===== src/rtl/uart_protocol.sv =====
// 8N1 UART transmitter and receiver with the serial line looped back internally.
// Define UART_PARITY_EN to insert an even parity bit after bit 7 in both directions.
module uart_protocol #(
    parameter int CLKS_PER_BIT = 40
) (
    input  logic       clk,
    input  logic       reset,
    input  logic       send,
    input  logic [7:0] data_in,
    output logic       busy,
    output logic       done,
    output logic [7:0] data_out
);
    localparam int CW = $clog2(CLKS_PER_BIT);
    localparam logic [CW-1:0] BIT_LAST  = CW'(CLKS_PER_BIT - 1);
    localparam logic [CW-1:0] HALF_LAST = CW'(CLKS_PER_BIT / 2 - 1);

`ifdef UART_PARITY_EN
    typedef enum logic [2:0] {T_IDLE, T_START, T_DATA, T_PARITY, T_STOP} tx_state_t;
    typedef enum logic [2:0] {R_IDLE, R_START, R_DATA, R_PARITY, R_STOP, R_ERR} rx_state_t;
`else
    typedef enum logic [2:0] {T_IDLE, T_START, T_DATA, T_STOP} tx_state_t;
    typedef enum logic [2:0] {R_IDLE, R_START, R_DATA, R_STOP, R_ERR} rx_state_t;
`endif

    tx_state_t tx_state, tx_next;
    rx_state_t rx_state, rx_next;
    logic          send_q, request;
    logic [CW-1:0] tx_cnt, tx_cnt_next, rx_cnt, rx_cnt_next;
    logic [2:0]    tx_idx, tx_idx_next, rx_idx, rx_idx_next;
    logic [7:0]    tx_data, tx_data_next, rx_shift, rx_shift_next, data_out_next;
    logic          line, line_next, done_next, tx_bit_end, rx_frame_ok;

    assign request    = send & ~send_q;
    assign tx_bit_end = (tx_cnt == BIT_LAST);

`ifdef UART_PARITY_EN
    logic par_ok, par_ok_next;
    assign rx_frame_ok = par_ok;
`else
    assign rx_frame_ok = 1'b1;
`endif

    always_ff @(posedge clk or negedge reset) begin
        if (!reset) begin
            send_q   <= 1'b0;
            tx_state <= T_IDLE;
            tx_cnt   <= '0;
            tx_idx   <= '0;
            tx_data  <= '0;
            line     <= 1'b1;
            busy     <= 1'b0;
            rx_state <= R_IDLE;
            rx_cnt   <= '0;
            rx_idx   <= '0;
            rx_shift <= '0;
            done     <= 1'b0;
            data_out <= '0;
        end else begin
            send_q   <= send;
            tx_state <= tx_next;
            tx_cnt   <= tx_cnt_next;
            tx_idx   <= tx_idx_next;
            tx_data  <= tx_data_next;
            line     <= line_next;
            busy     <= (tx_next != T_IDLE);
            rx_state <= rx_next;
            rx_cnt   <= rx_cnt_next;
            rx_idx   <= rx_idx_next;
            rx_shift <= rx_shift_next;
            done     <= done_next;
            data_out <= data_out_next;
        end
    end

`ifdef UART_PARITY_EN
    always_ff @(posedge clk or negedge reset) begin
        if (!reset) par_ok <= 1'b0;
        else        par_ok <= par_ok_next;
    end
`endif

    // Transmitter: line and busy are registered from the next state so they align with it.
    always_comb begin
        tx_next      = tx_state;
        tx_idx_next  = tx_idx;
        tx_data_next = tx_data;
        tx_cnt_next  = tx_bit_end ? '0 : tx_cnt + 1'b1;
        case (tx_state)
            T_IDLE: begin
                tx_cnt_next = '0;
                tx_idx_next = '0;
                if (request) begin
                    tx_data_next = data_in;
                    tx_next      = T_START;
                end
            end
            T_START: if (tx_bit_end) tx_next = T_DATA;
            T_DATA: if (tx_bit_end) begin
                tx_idx_next = tx_idx + 1'b1;
`ifdef UART_PARITY_EN
                if (tx_idx == 3'd7) tx_next = T_PARITY;
`else
                if (tx_idx == 3'd7) tx_next = T_STOP;
`endif
            end
`ifdef UART_PARITY_EN
            T_PARITY: if (tx_bit_end) tx_next = T_STOP;
`endif
            T_STOP: if (tx_bit_end) tx_next = T_IDLE;
            default: tx_next = T_IDLE;
        endcase
        case (tx_next)
            T_START:  line_next = 1'b0;
            T_DATA:   line_next = tx_data_next[tx_idx_next];
`ifdef UART_PARITY_EN
            T_PARITY: line_next = ^tx_data_next;
`endif
            default:  line_next = 1'b1;
        endcase
    end

    // Receiver: start bit re-checked at its centre, later bits sampled a full bit apart.
    always_comb begin
        rx_next       = rx_state;
        rx_cnt_next   = rx_cnt + 1'b1;
        rx_idx_next   = rx_idx;
        rx_shift_next = rx_shift;
        done_next     = 1'b0;
        data_out_next = data_out;
`ifdef UART_PARITY_EN
        par_ok_next   = par_ok;
`endif
        case (rx_state)
            R_IDLE: begin
                rx_cnt_next = '0;
                if (!line) rx_next = R_START;
            end
            R_START: if (rx_cnt == HALF_LAST) begin
                rx_cnt_next = '0;
                rx_idx_next = '0;
                rx_next     = line ? R_IDLE : R_DATA;
            end
            R_DATA: if (rx_cnt == BIT_LAST) begin
                rx_cnt_next   = '0;
                rx_shift_next = {line, rx_shift[7:1]};
                rx_idx_next   = rx_idx + 1'b1;
`ifdef UART_PARITY_EN
                if (rx_idx == 3'd7) rx_next = R_PARITY;
`else
                if (rx_idx == 3'd7) rx_next = R_STOP;
`endif
            end
`ifdef UART_PARITY_EN
            R_PARITY: if (rx_cnt == BIT_LAST) begin
                rx_cnt_next = '0;
                par_ok_next = (line == ^rx_shift);
                rx_next     = R_STOP;
            end
`endif
            R_STOP: if (rx_cnt == BIT_LAST) begin
                rx_cnt_next = '0;
                if (line && rx_frame_ok) begin
                    data_out_next = rx_shift;
                    done_next     = 1'b1;
                end
                rx_next = line ? R_IDLE : R_ERR;
            end
            R_ERR: begin
                rx_cnt_next = '0;
                if (line) rx_next = R_IDLE;
            end
            default: rx_next = R_IDLE;
        endcase
    end
endmodule


===== config.mk =====
export PLATFORM = ihp-sg13g2
export DESIGN_NAME = uart_protocol
export DESIGN_NICKNAME = d
export VERILOG_FILES = /design/src/rtl/uart_protocol.sv
export SDC_FILE = /design/constraint.sdc
export NUM_CORES = 1
export LEC_CHECK = 0
export BUFFER_PORTS_ARGS = -buffer_cell sg13g2_buf_2
export CAP_MARGIN = 20
export CELL_PAD_IN_SITES_DETAIL_PLACEMENT = 1
export CELL_PAD_IN_SITES_GLOBAL_PLACEMENT = 1
export CORE_MARGIN = 30
export CORE_UTILIZATION = 54
export CTS_BUF_LIST = sg13g2_buf_2
export DETAILED_ROUTE_END_ITERATION = 7
export MAX_ROUTING_LAYER = Metal4
export PLACE_DENSITY = 0.86
export SLEW_MARGIN = 20
export SYNTH_ARGS = -nofsm -noshare
export SYNTH_HDL_FRONTEND = slang
export SYNTH_SLANG_ARGS = --single-unit

===== constraint.sdc =====
create_clock -name clk -period 3 [get_ports clk]
set_clock_uncertainty 0.05 [all_clocks]
set_input_delay 0.45 -clock clk [delete_from_list [all_inputs] [get_ports clk]]
set_output_delay 0.45 -clock clk [all_outputs]
set_load 0.1 [all_outputs]

==> results of run 1 <==
==> worst max-delay path, stage by stage (launching register included) <==
cell      delay (ns)
dfrbpq_1        0.24
nand3_1         0.22
nor3_2          0.27
mux2_1          0.23
a21oi_2         0.13
inv_2           0.06
nor4_1          0.17
nor3_1          0.09
a21o_1          0.11
==> power groups by stage <==
stage / clock, mW / sequential, mW / combinational [mW]
finish: 0.209 / 0.892 / 0.0152
global route: 0.235 / 0.889 / 0.0169
CTS: 0.216 / 0.891 / 0.0156
detailed placement: 0 / 0.912 / 0.0156
global placement: 0 / 0.912 / 0.0151
floorplan: 0 / 0.912 / 0.000236
==> sequential cells by signal, indices dropped and copies added, names as in the netlist <==
register,count
busy,1
data_out,8
done,1
line,1
rx_cnt,6
rx_idx,3
rx_shift,8
rx_state,3
send_q,1
tx_cnt,6
tx_data,8
tx_idx,3
tx_state,2
==> worst paths after layout <==
check	cells after the start	startpoint	end	slack [ns]
hold / removal	1	send	send_q	0.22
setup reg to reg	8	tx_cnt[0]	line	1.34
max in group asynchronous	4	reset	data_out[6]	1.84
min in group asynchronous	1	reset	line	0.34
setup / recovery	8	tx_cnt[0]	line	1.34
hold reg to reg	1	tx_cnt[0]	tx_cnt[0]	0.27
==> cells by family (layout without fill, tap and decap cells) <==
| group | Yosys count | count (layout) | synth area share |
|---|---|---|---|
| XOR/XNOR | 9 | 9 | 0.0302 |
| AND/OR/NAND/NOR | 91 | 91 | 0.196 |
| buffers and inverters | 11 | 52 | 0.0210 |
| AO/OA/AOI/OAI | 27 | 27 | 0.0613 |
| multiplexers | 27 | 27 | 0.114 |
| flip-flops | 51 | 51 | 0.578 |
==> stage by stage <==
step           area, µm²  std cells
6_report            4640        257
3_5_place_dp        4540        243
5_1_grt             4640        257
3_3_place_gp        4540        243
2_1_floorplan       4320        216
4_1_cts             4640        257
==> placed cells by master (no fill, tap or decap), types with 2 or more instances in the layout <==
| cell type | n |
|---|---|
| nand2_1 | 16 |
| nor2_1 | 21 |
| mux2_1 | 26 |
| a21oi_1 | 11 |
| nor3_2 | 2 |
| a21o_1 | 3 |
| inv_2 | 2 |
| o21ai_1 | 10 |
| inv_1 | 9 |
| xnor2_1 | 5 |
| dfrbpq_1 | 51 |
| xor2_1 | 4 |
| nor3_1 | 8 |
| nand2b_1 | 9 |
| buf_2 | 29 |
| nand4_1 | 2 |
| and2_1 | 6 |
| nand3_1 | 6 |
| nor4_1 | 2 |
| nor2b_1 | 8 |
| nor4_2 | 3 |
| a22oi_1 | 2 |
| buf_1 | 12 |
| or3_1 | 2 |
==> cell type report <==
cell class,count,share of cell area
clock buffers,9,0.0176
clock inverters,5,0.00586
inverters,6,0.00781
multi-input cells,154,0.373
flip-flops and latches,51,0.538
repair buffers,32,0.0578
==> per-layer routing <==
layer / share of wire / GRT usage
Metal5: 0 / -
Metal4: 0.012 / 0
Metal3: 0.40 / 0.0647
Metal2: 0.59 / 0.118
==> metrics.md, run 1 <==
| Metric | Value |
|---|---|
| Count of distinct cell types in the synthesized netlist | 33 |
| Number of top-level pins | 21 |
| List of most frequent post-synthesis cells | dfrbpq_1, mux2_1, nor2_1 |
| Final count of hold timing violations | 0 |
| Max-cap check violation count | 0 |
| Endpoints failing setup | 0 |
| Number of diodes added for antenna fixing | 0 |
| Share of synthesized area occupied by flip-flops and latches | 0.578 |
| Length of routed wiring on Metal2 | 4.08 mm |
| Synth Cell Area | 4320 µm² |
| Worst hold path type | in -> reg |
| Leak | 194 nW |
| Root Driver | buf_2 |
| Mean Syn Cell Area | 20.0 µm² |
| Setup WS post-layout | 1.34 ns |
| Final HPWL from detailed placement | 5.33 mm |
| Part of the total power dissipated in sequential elements | 0.799 |
| H-tree depth | 3 |
| Routed wire length per instance | 27.1 µm |
| Starting density of the core | 0.560 |
| Overall track demand over capacity in global routing | 0.0612 |
| Nature of the critical path endpoint | flip-flop |
| Residual DRC | 0 |
| Detailed-routing iteration count for the pre-antenna-repair pass | 4 |
| Post-Syn Instances | 216 |
| Setup Total Neg Slack | 0 ns |
| Die Area | 22,300 µm² |
| Most used flip-flop cell after synthesis | dfrbpq_1 |
| Core Util, Final | 0.602 |
| Maximum clock path buffer count | 2 |
| Post-layout net count | 265 |
| Average via count per standard cell | 6.45 |
| Switch Pwr | 0.154 mW |
| Synth Net Count | 227 |
| Post-cts resize count | 0 |
| Latest clock arrival within the worst-skew pair | 0.27 ns |
| Tcrit/Tclk final | 0.555 |
| Internal power of the cells | 0.961 mW |
| TritonCTS clock tree | built |
| Final worst hold slack | 0.217 ns |
| Area growth from synthesis to final layout | 7.47% |
| Combinational power share | 0.014 |
| Worst setup SP type | flip-flop |
| Wire length on Metal4 | 82 µm |
| Required arrival time at the worst endpoint | 3.12 ns |
| Post-synthesis cell type with the largest combined area | dfrbpq_1 |
| Largest vdd supply drop | 0.00150 V |
| Sum of overflow across all layers after global routing | 0 |
| Clock-pin slew reported for the worst setup and hold paths after clock tree synthesis | 0.08 ns |
| Flops & latches, synth | 51 |
| Sum of internal, switching and leakage power | 1.12 mW |
| Standard cell core area | 7720 µm² |
| Critical path class | reg -> reg |
| Number of warning messages in the yosys log | 1 |
| Fraction of power spent switching nets | 0.138 |
| Antenna violations before repair | 0 |
| Maximum frequency from static timing analysis | 601 MHz |
| Largest net degree at the start of global routing | 9 |
| Transition at the pin with the smallest max-transition slack | 0.272 ns |
| Rows | 23 |
| Number of global-route vias before repair | 1,805 |
| Final weighted congestion of routability-driven global placement | 0.621 |
| Well Taps | 0 |
| Worst-case headroom to the max-slew limit | 0.892 |
| Dominant cell by count in the synthesized netlist | dfrbpq_1 |
| Fraction of post-synthesis cell area in the top cell type by area | 0.578 |
| Pre-CTS setup slack | 1.31 ns |
| Detail Route Metal3 WL | 2.80 mm |
| Combined flip-flop and latch cell area | 2500 µm² |
| DRT antenna net count | 0 |
| Area used by multi-input combinational logic | 1730 µm² |
| Top area cells in the synthesized netlist | dfrbpq_1, mux2_1, nor2_1 |
| Routed wire length | 6.97 mm |
| Vert. Die Dim | 149 µm |
| Setup repair after global routing missed its margin | no |
| Width of the die | 149 µm |
| Wire length of the first global-routing pass | 11.2 mm |
| Result of the run | finished clean |
| DR vias | 1,657 |
| Worst path arrival time | 1.79 ns |
| Count of buffers added by post-CTS timing repair for setup | 0 |
| Starting DRC count in detailed routing | 96 |
| Fin crit period | 1.66 ns |
| Post-cts hold buffer count | 0 |
| Clock sinks | 51 |
| Fillers | 471 |
| CP max FO | 7 |
| CTS Buf Count | 9 |
| Clock network fraction of total power | 0.187 |
| Final Max Tran Viols | 0 |
| Port Buffer Count | 20 |
| Power density over cell area | 240 nW/µm² |
| Share of layout cells above drive strength 1 | 0.160 |
| Number of max-fanout violations in the final report | 0 |
(Power assumes the default switching activity.)
==> run 2: changes to the inputs <==
CORE_UTILIZATION = 50   (was 54)
PLACE_DENSITY = 0.8   (was 0.86)
clock period = 1.55 ns   (was 3 ns; I/O delays follow)
==> metrics.md, run 2 (synthesized netlist as in run 1, its figures left out) <==
| Metric | Value |
|---|---|
| Result of the run | finished clean |
| Largest registers | data_out x8, rx_shift x8, tx_data x8 |
| Clock-pin slew reported for the worst setup and hold paths after clock tree synthesis | 0.08 ns |
| DR vias | 1,625 |
| Worst setup SP type | flip-flop |
| Worst flop-to-flop path startpoint | tx_cnt[0] |
| TritonCTS clock tree | built |
| Vert. Die Dim | 153 µm |
| Well Taps | 0 |
| Number of diodes added for antenna fixing | 0 |
| Reg2reg setup slack | 0.09 ns |
| Critical path class | reg -> reg |
| Cell count after placement | 253 |
| Final weighted congestion of routability-driven global placement | 0.591 |
| Area growth from synthesis to final layout | 9.82% |
| Worst path arrival time | 1.57 ns |
| Latest clock arrival within the worst-skew pair | 0.26 ns |
| Reg-to-Reg End | line |
| Starting DRC count in detailed routing | 80 |
| Die Area | 23,400 µm² |
| Detail Route Metal3 WL | 2.63 mm |
| Worst-case headroom to the max-slew limit | 0.909 |
| Starting density of the core | 0.514 |
| Nature of the critical path endpoint | flip-flop |
| Maximum frequency from static timing analysis | 683 MHz |
| Worst hold path type | in -> async |
| DRT antenna net count | 0 |
| Setup WS post-layout | 0.0865 ns |
| Endpoints failing setup | 0 |
| Fin crit period | 1.46 ns |
| Number of global-route vias before repair | 1,801 |
| Leak | 227 nW |
| FF-to-FF path depth | 7 |
| CTS Buf Count | 9 |
| CP max FO | 5 |
| Final count of hold timing violations | 0 |
| Wire length of the first global-routing pass | 11.2 mm |
| Maximum clock path buffer count | 2 |
| Final cell count without fillers | 269 |
| Most common cell after layout, fill and taps aside | dfrbpq_1 |
| Number of max-fanout violations in the final report | 0 |
| Largest vdd supply drop | 0.00230 V |
| Detailed-routing iteration count for the pre-antenna-repair pass | 4 |
| Largest net degree at the start of global routing | 9 |
| Overall track demand over capacity in global routing | 0.0567 |
| Final HPWL from detailed placement | 5.32 mm |
| Power density over cell area | 454 nW/µm² |
| Top library cells by usage in the layout, fill and taps aside | dfrbpq_1, buf_2, mux2_1 |
| Root Driver | buf_2 |
| Length of routed wiring on Metal2 | 4.16 mm |
| Pre-CTS setup slack | 0.0911 ns |
| Antenna violations before repair | 0 |
| Transition at the pin with the smallest max-transition slack | 0.229 ns |
| Standard cell core area | 8400 µm² |
| Clock sinks | 51 |
| Rows | 24 |
| Sum of overflow across all layers after global routing | 0 |
| Final Max Tran Viols | 0 |
| Residual DRC | 0 |
| Post-layout net count | 277 |
| Post-route design area | 4750 µm² |
| Wire length on Metal4 | 32 µm |
| Required arrival time at the worst endpoint | 1.65 ns |
| Max-cap check violation count | 0 |
| Width of the die | 153 µm |
| Port Buffer Count | 20 |
| Tcrit/Tclk final | 0.944 |
| Routed wire length | 6.83 mm |
| Routed wire length per instance | 25.4 µm |
| Number of top-level pins | 21 |
| Post-cts resize count | 0 |
| Share of layout cells above drive strength 1 | 0.164 |
| Core Util, Final | 0.565 |
| Average via count per standard cell | 6.04 |
| H-tree depth | 3 |
| Sum of internal, switching and leakage power | 2.16 mW |
| Placed instance area | 4610 µm² |
[run 2: power breakdown]
group | internal [mW] | switching, mW | total [mW]
registers | 1.73 | 0.000179 | 1.73
clock network | 0.125 | 0.271 | 0.396
logic | 0.0121 | 0.0202 | 0.0323
total | 1.86 | 0.291 | 2.16
[run 2: metal layers]
layer   share of wire  vias up  global-route usage
Metal1              -      887                   -
Metal2           0.61      729               0.110
Metal3           0.39        9              0.0597
Metal4         0.0047        0                   0
Metal5              0        -                   -
[run 2: worst max-delay path by stage]
stage | start | endpoint | slack (ns) | cells past startpoint
2_1_floorplan | tx_cnt[0] | line | 0.18 | 8
3_3_place_gp | tx_cnt[0] | line | 0.15 | 7
3_5_place_dp | tx_cnt[0] | line | 0.09 | 7
4_1_cts | tx_cnt[0] | line | 0.07 | 7
5_1_grt | tx_cnt[0] | line | -0.008 | 7
6_report | tx_cnt[0] | line | 0.09 | 7
[run 2: cell type report]
cell class              instances  area (µm²)
multi-input cells             154        1730
flip-flops and latches         51        2500
clock buffers                   9        81.6
inverters                       6        36.3
repair buffers                 44         370
clock inverters                 5        27.2
fillers                       532        3660
[run 2: worst max-delay path: stages (launching register included)]
cell and delay [ns]:
dfrbpq_1 0.25, nand2_1 0.11, nor4_2 0.24, mux2_1 0.25, nor3_1 0.14, nor4_1 0.07, nor3_1 0.10, a21o_1 0.13
[run 2: repair_timing]
| item | 4_1_cts | 5_1_grt |
|---|---|---|
| setup buffers | 0 | 1 |
| endpoints found under the hold margin | 1 | 0 |
| hold buffers | 1 | 0 |
| setup endpoints to repair | 0 | 1 |
[run 2: metrics by stage]
stage / hold WS, ns / setup TNS (ns)
3_5_place_dp: 0.248 / 0
3_3_place_gp: 0.238 / 0
5_1_grt: 0.0955 / -0.00839
2_1_floorplan: 0.215 / 0
4_1_cts: 0.113 / 0
6_report: 0.126 / 0
==> run 3: changes to the inputs <==
PLACE_DENSITY = default   (was 0.8)
PLACE_DENSITY_LB_ADDON = 0.1   (was default)
==> metrics.md, run 3 (synthesized netlist as in run 1, its figures left out) <==
| Metric | Value |
|---|---|
| Post-layout net count | 280 |
| Result of the run | finished clean |
| CTS Buf Count | 9 |
| Core Util, Final | 0.567 |
| Power density over cell area | 454 nW/µm² |
| Reg2reg setup slack | 0.09 ns |
| Number of top-level pins | 21 |
| H-tree depth | 3 |
| DR vias | 1,709 |
| Critical path class | in -> reg |
| Starting DRC count in detailed routing | 113 |
| Clock sinks | 51 |
| Maximum frequency from static timing analysis | 686 MHz |
| Vert. Die Dim | 153 µm |
| Cell count after placement | 255 |
| Final cell count without fillers | 272 |
| Overall track demand over capacity in global routing | 0.0612 |
| Number of max-fanout violations in the final report | 0 |
| Sum of internal, switching and leakage power | 2.16 mW |
| Final weighted congestion of routability-driven global placement | 0.603 |
| Fin crit period | 1.46 ns |
| Top library cells by usage in the layout, fill and taps aside | dfrbpq_1, buf_2, mux2_1 |
| FF-to-FF path depth | 7 |
| CP max FO | 8 |
| Cell count of the worst hold path | 2 |
| Width of the die | 153 µm |
| Worst-case headroom to the max-slew limit | 0.910 |
| Reg-to-Reg End | line |
| Hold Crit Start | data_in[3] |
| Starting density of the core | 0.514 |
| Largest registers | data_out x8, rx_shift x8, tx_data x8 |
| Detailed-routing iteration count for the pre-antenna-repair pass | 4 |
| Well Taps | 0 |
| Most common cell after layout, fill and taps aside | dfrbpq_1 |
| Latest clock arrival within the worst-skew pair | 0.27 ns |
| Pre-CTS setup slack | 0.114 ns |
| Antenna violations before repair | 0 |
| Nature of the critical path endpoint | flip-flop |
| Max-cap check violation count | 0 |
| Worst setup SP type | input pin |
| Worst-case hold path end point | tx_data[3] |
| Wire length of the first global-routing pass | 11.8 mm |
| Largest vdd supply drop | 0.00276 V |
| Number of diodes added for antenna fixing | 0 |
| Leak | 223 nW |
| Share of layout cells above drive strength 1 | 0.158 |
| Port Buffer Count | 20 |
| Area growth from synthesis to final layout | 10.3% |
| Routed wire length per instance | 27.3 µm |
| Worst hold path type | in -> reg |
| DRT antenna net count | 0 |
| Final HPWL from detailed placement | 5.69 mm |
| Rows | 24 |
| Endpoints failing setup | 0 |
| Standard cell core area | 8400 µm² |
| TritonCTS clock tree | built |
| Residual DRC | 0 |
| Maximum clock path buffer count | 2 |
| Average via count per standard cell | 6.28 |
| Final count of hold timing violations | 0 |
| Die Area | 23,400 µm² |
| Transition at the pin with the smallest max-transition slack | 0.225 ns |
| Number of global-route vias before repair | 1,821 |
| Final worst hold slack | 0.128 ns |
| Worst path arrival time | 1.57 ns |
| Setup WS post-layout | 0.0931 ns |
| Final Max Tran Viols | 0 |
| Routed wire length | 7.43 mm |
| Root Driver | buf_2 |
| Sum of overflow across all layers after global routing | 0 |
| Clock-pin slew reported for the worst setup and hold paths after clock tree synthesis | 0.08 ns |
| Largest net degree at the start of global routing | 9 |
| Worst flop-to-flop path startpoint | tx_cnt[4] |
| Tcrit/Tclk final | 0.940 |
| Required arrival time at the worst endpoint | 1.66 ns |
run 3: cell types whose count changed in the layout (fill, tap and decap cells not counted), sizes merged:
cell	before	now
buf	52	55
run 3: what timing repair did:
item | in CTS | in global routing
endpoints found under the setup margin | 0 | 1
gates resized for setup | 0 | 0
hold buffers | 1 | 0
endpoints found under the hold margin | 1 | 0
setup buffers | 0 | 2
run 3: area by class of cell:
cell class / instances / area (µm²)
Fill cell: 536 / 3640
Sequential cell: 51 / 2500
Multi-Input combinational cell: 154 / 1730
Timing Repair Buffer: 47 / 390
Clock buffer: 9 / 81.6
Inverter: 6 / 36.3
Clock inverter: 5 / 27.2
run 3: critical path, cell delays in order:
cell	delay, ns
dlygate4sd3_1	0.36
buf_2	0.08
nand3b_1	0.04
buf_1	0.21
buf_1	0.14
mux2_1	0.19
mux2_1	0.13
a21oi_1	0.08
a21o_1	0.11
run 3: layer usage:
metal | track usage | wire length [µm]
Metal5 | - | 0
Metal2 | 0.125 | 4560
Metal3 | 0.0594 | 2750
Metal4 | 0 | 120
run 3: power breakdown:
part / total, mW / switching (mW) / internal [mW]
Sequential: 1.73 / 0.000171 / 1.73
Clock: 0.406 / 0.281 / 0.125
Combinational: 0.0319 / 0.0201 / 0.0117
run 3: through the flow:
step                      instance area (µm²)  setup TNS, ns
after floorplan                          4320              0
after global routing                     4770        -0.0141
after CTS                                4750              0
after detailed placement                 4630              0
after global placement                   4630              0
final                                    4770              0
run 3: worst max-delay path by stage:
stage	startpoint	end	slack [ns]	depth (start not counted)
after floorplan	tx_cnt[0]	line	0.18	8
after global placement	tx_state[0]	line	0.16	8
after detailed placement	tx_cnt[0]	line	0.11	7
after CTS	tx_cnt[0]	line	0.08	7
after global routing	tx_cnt[4]	line	-0.01	7
final	send	line	0.09	9
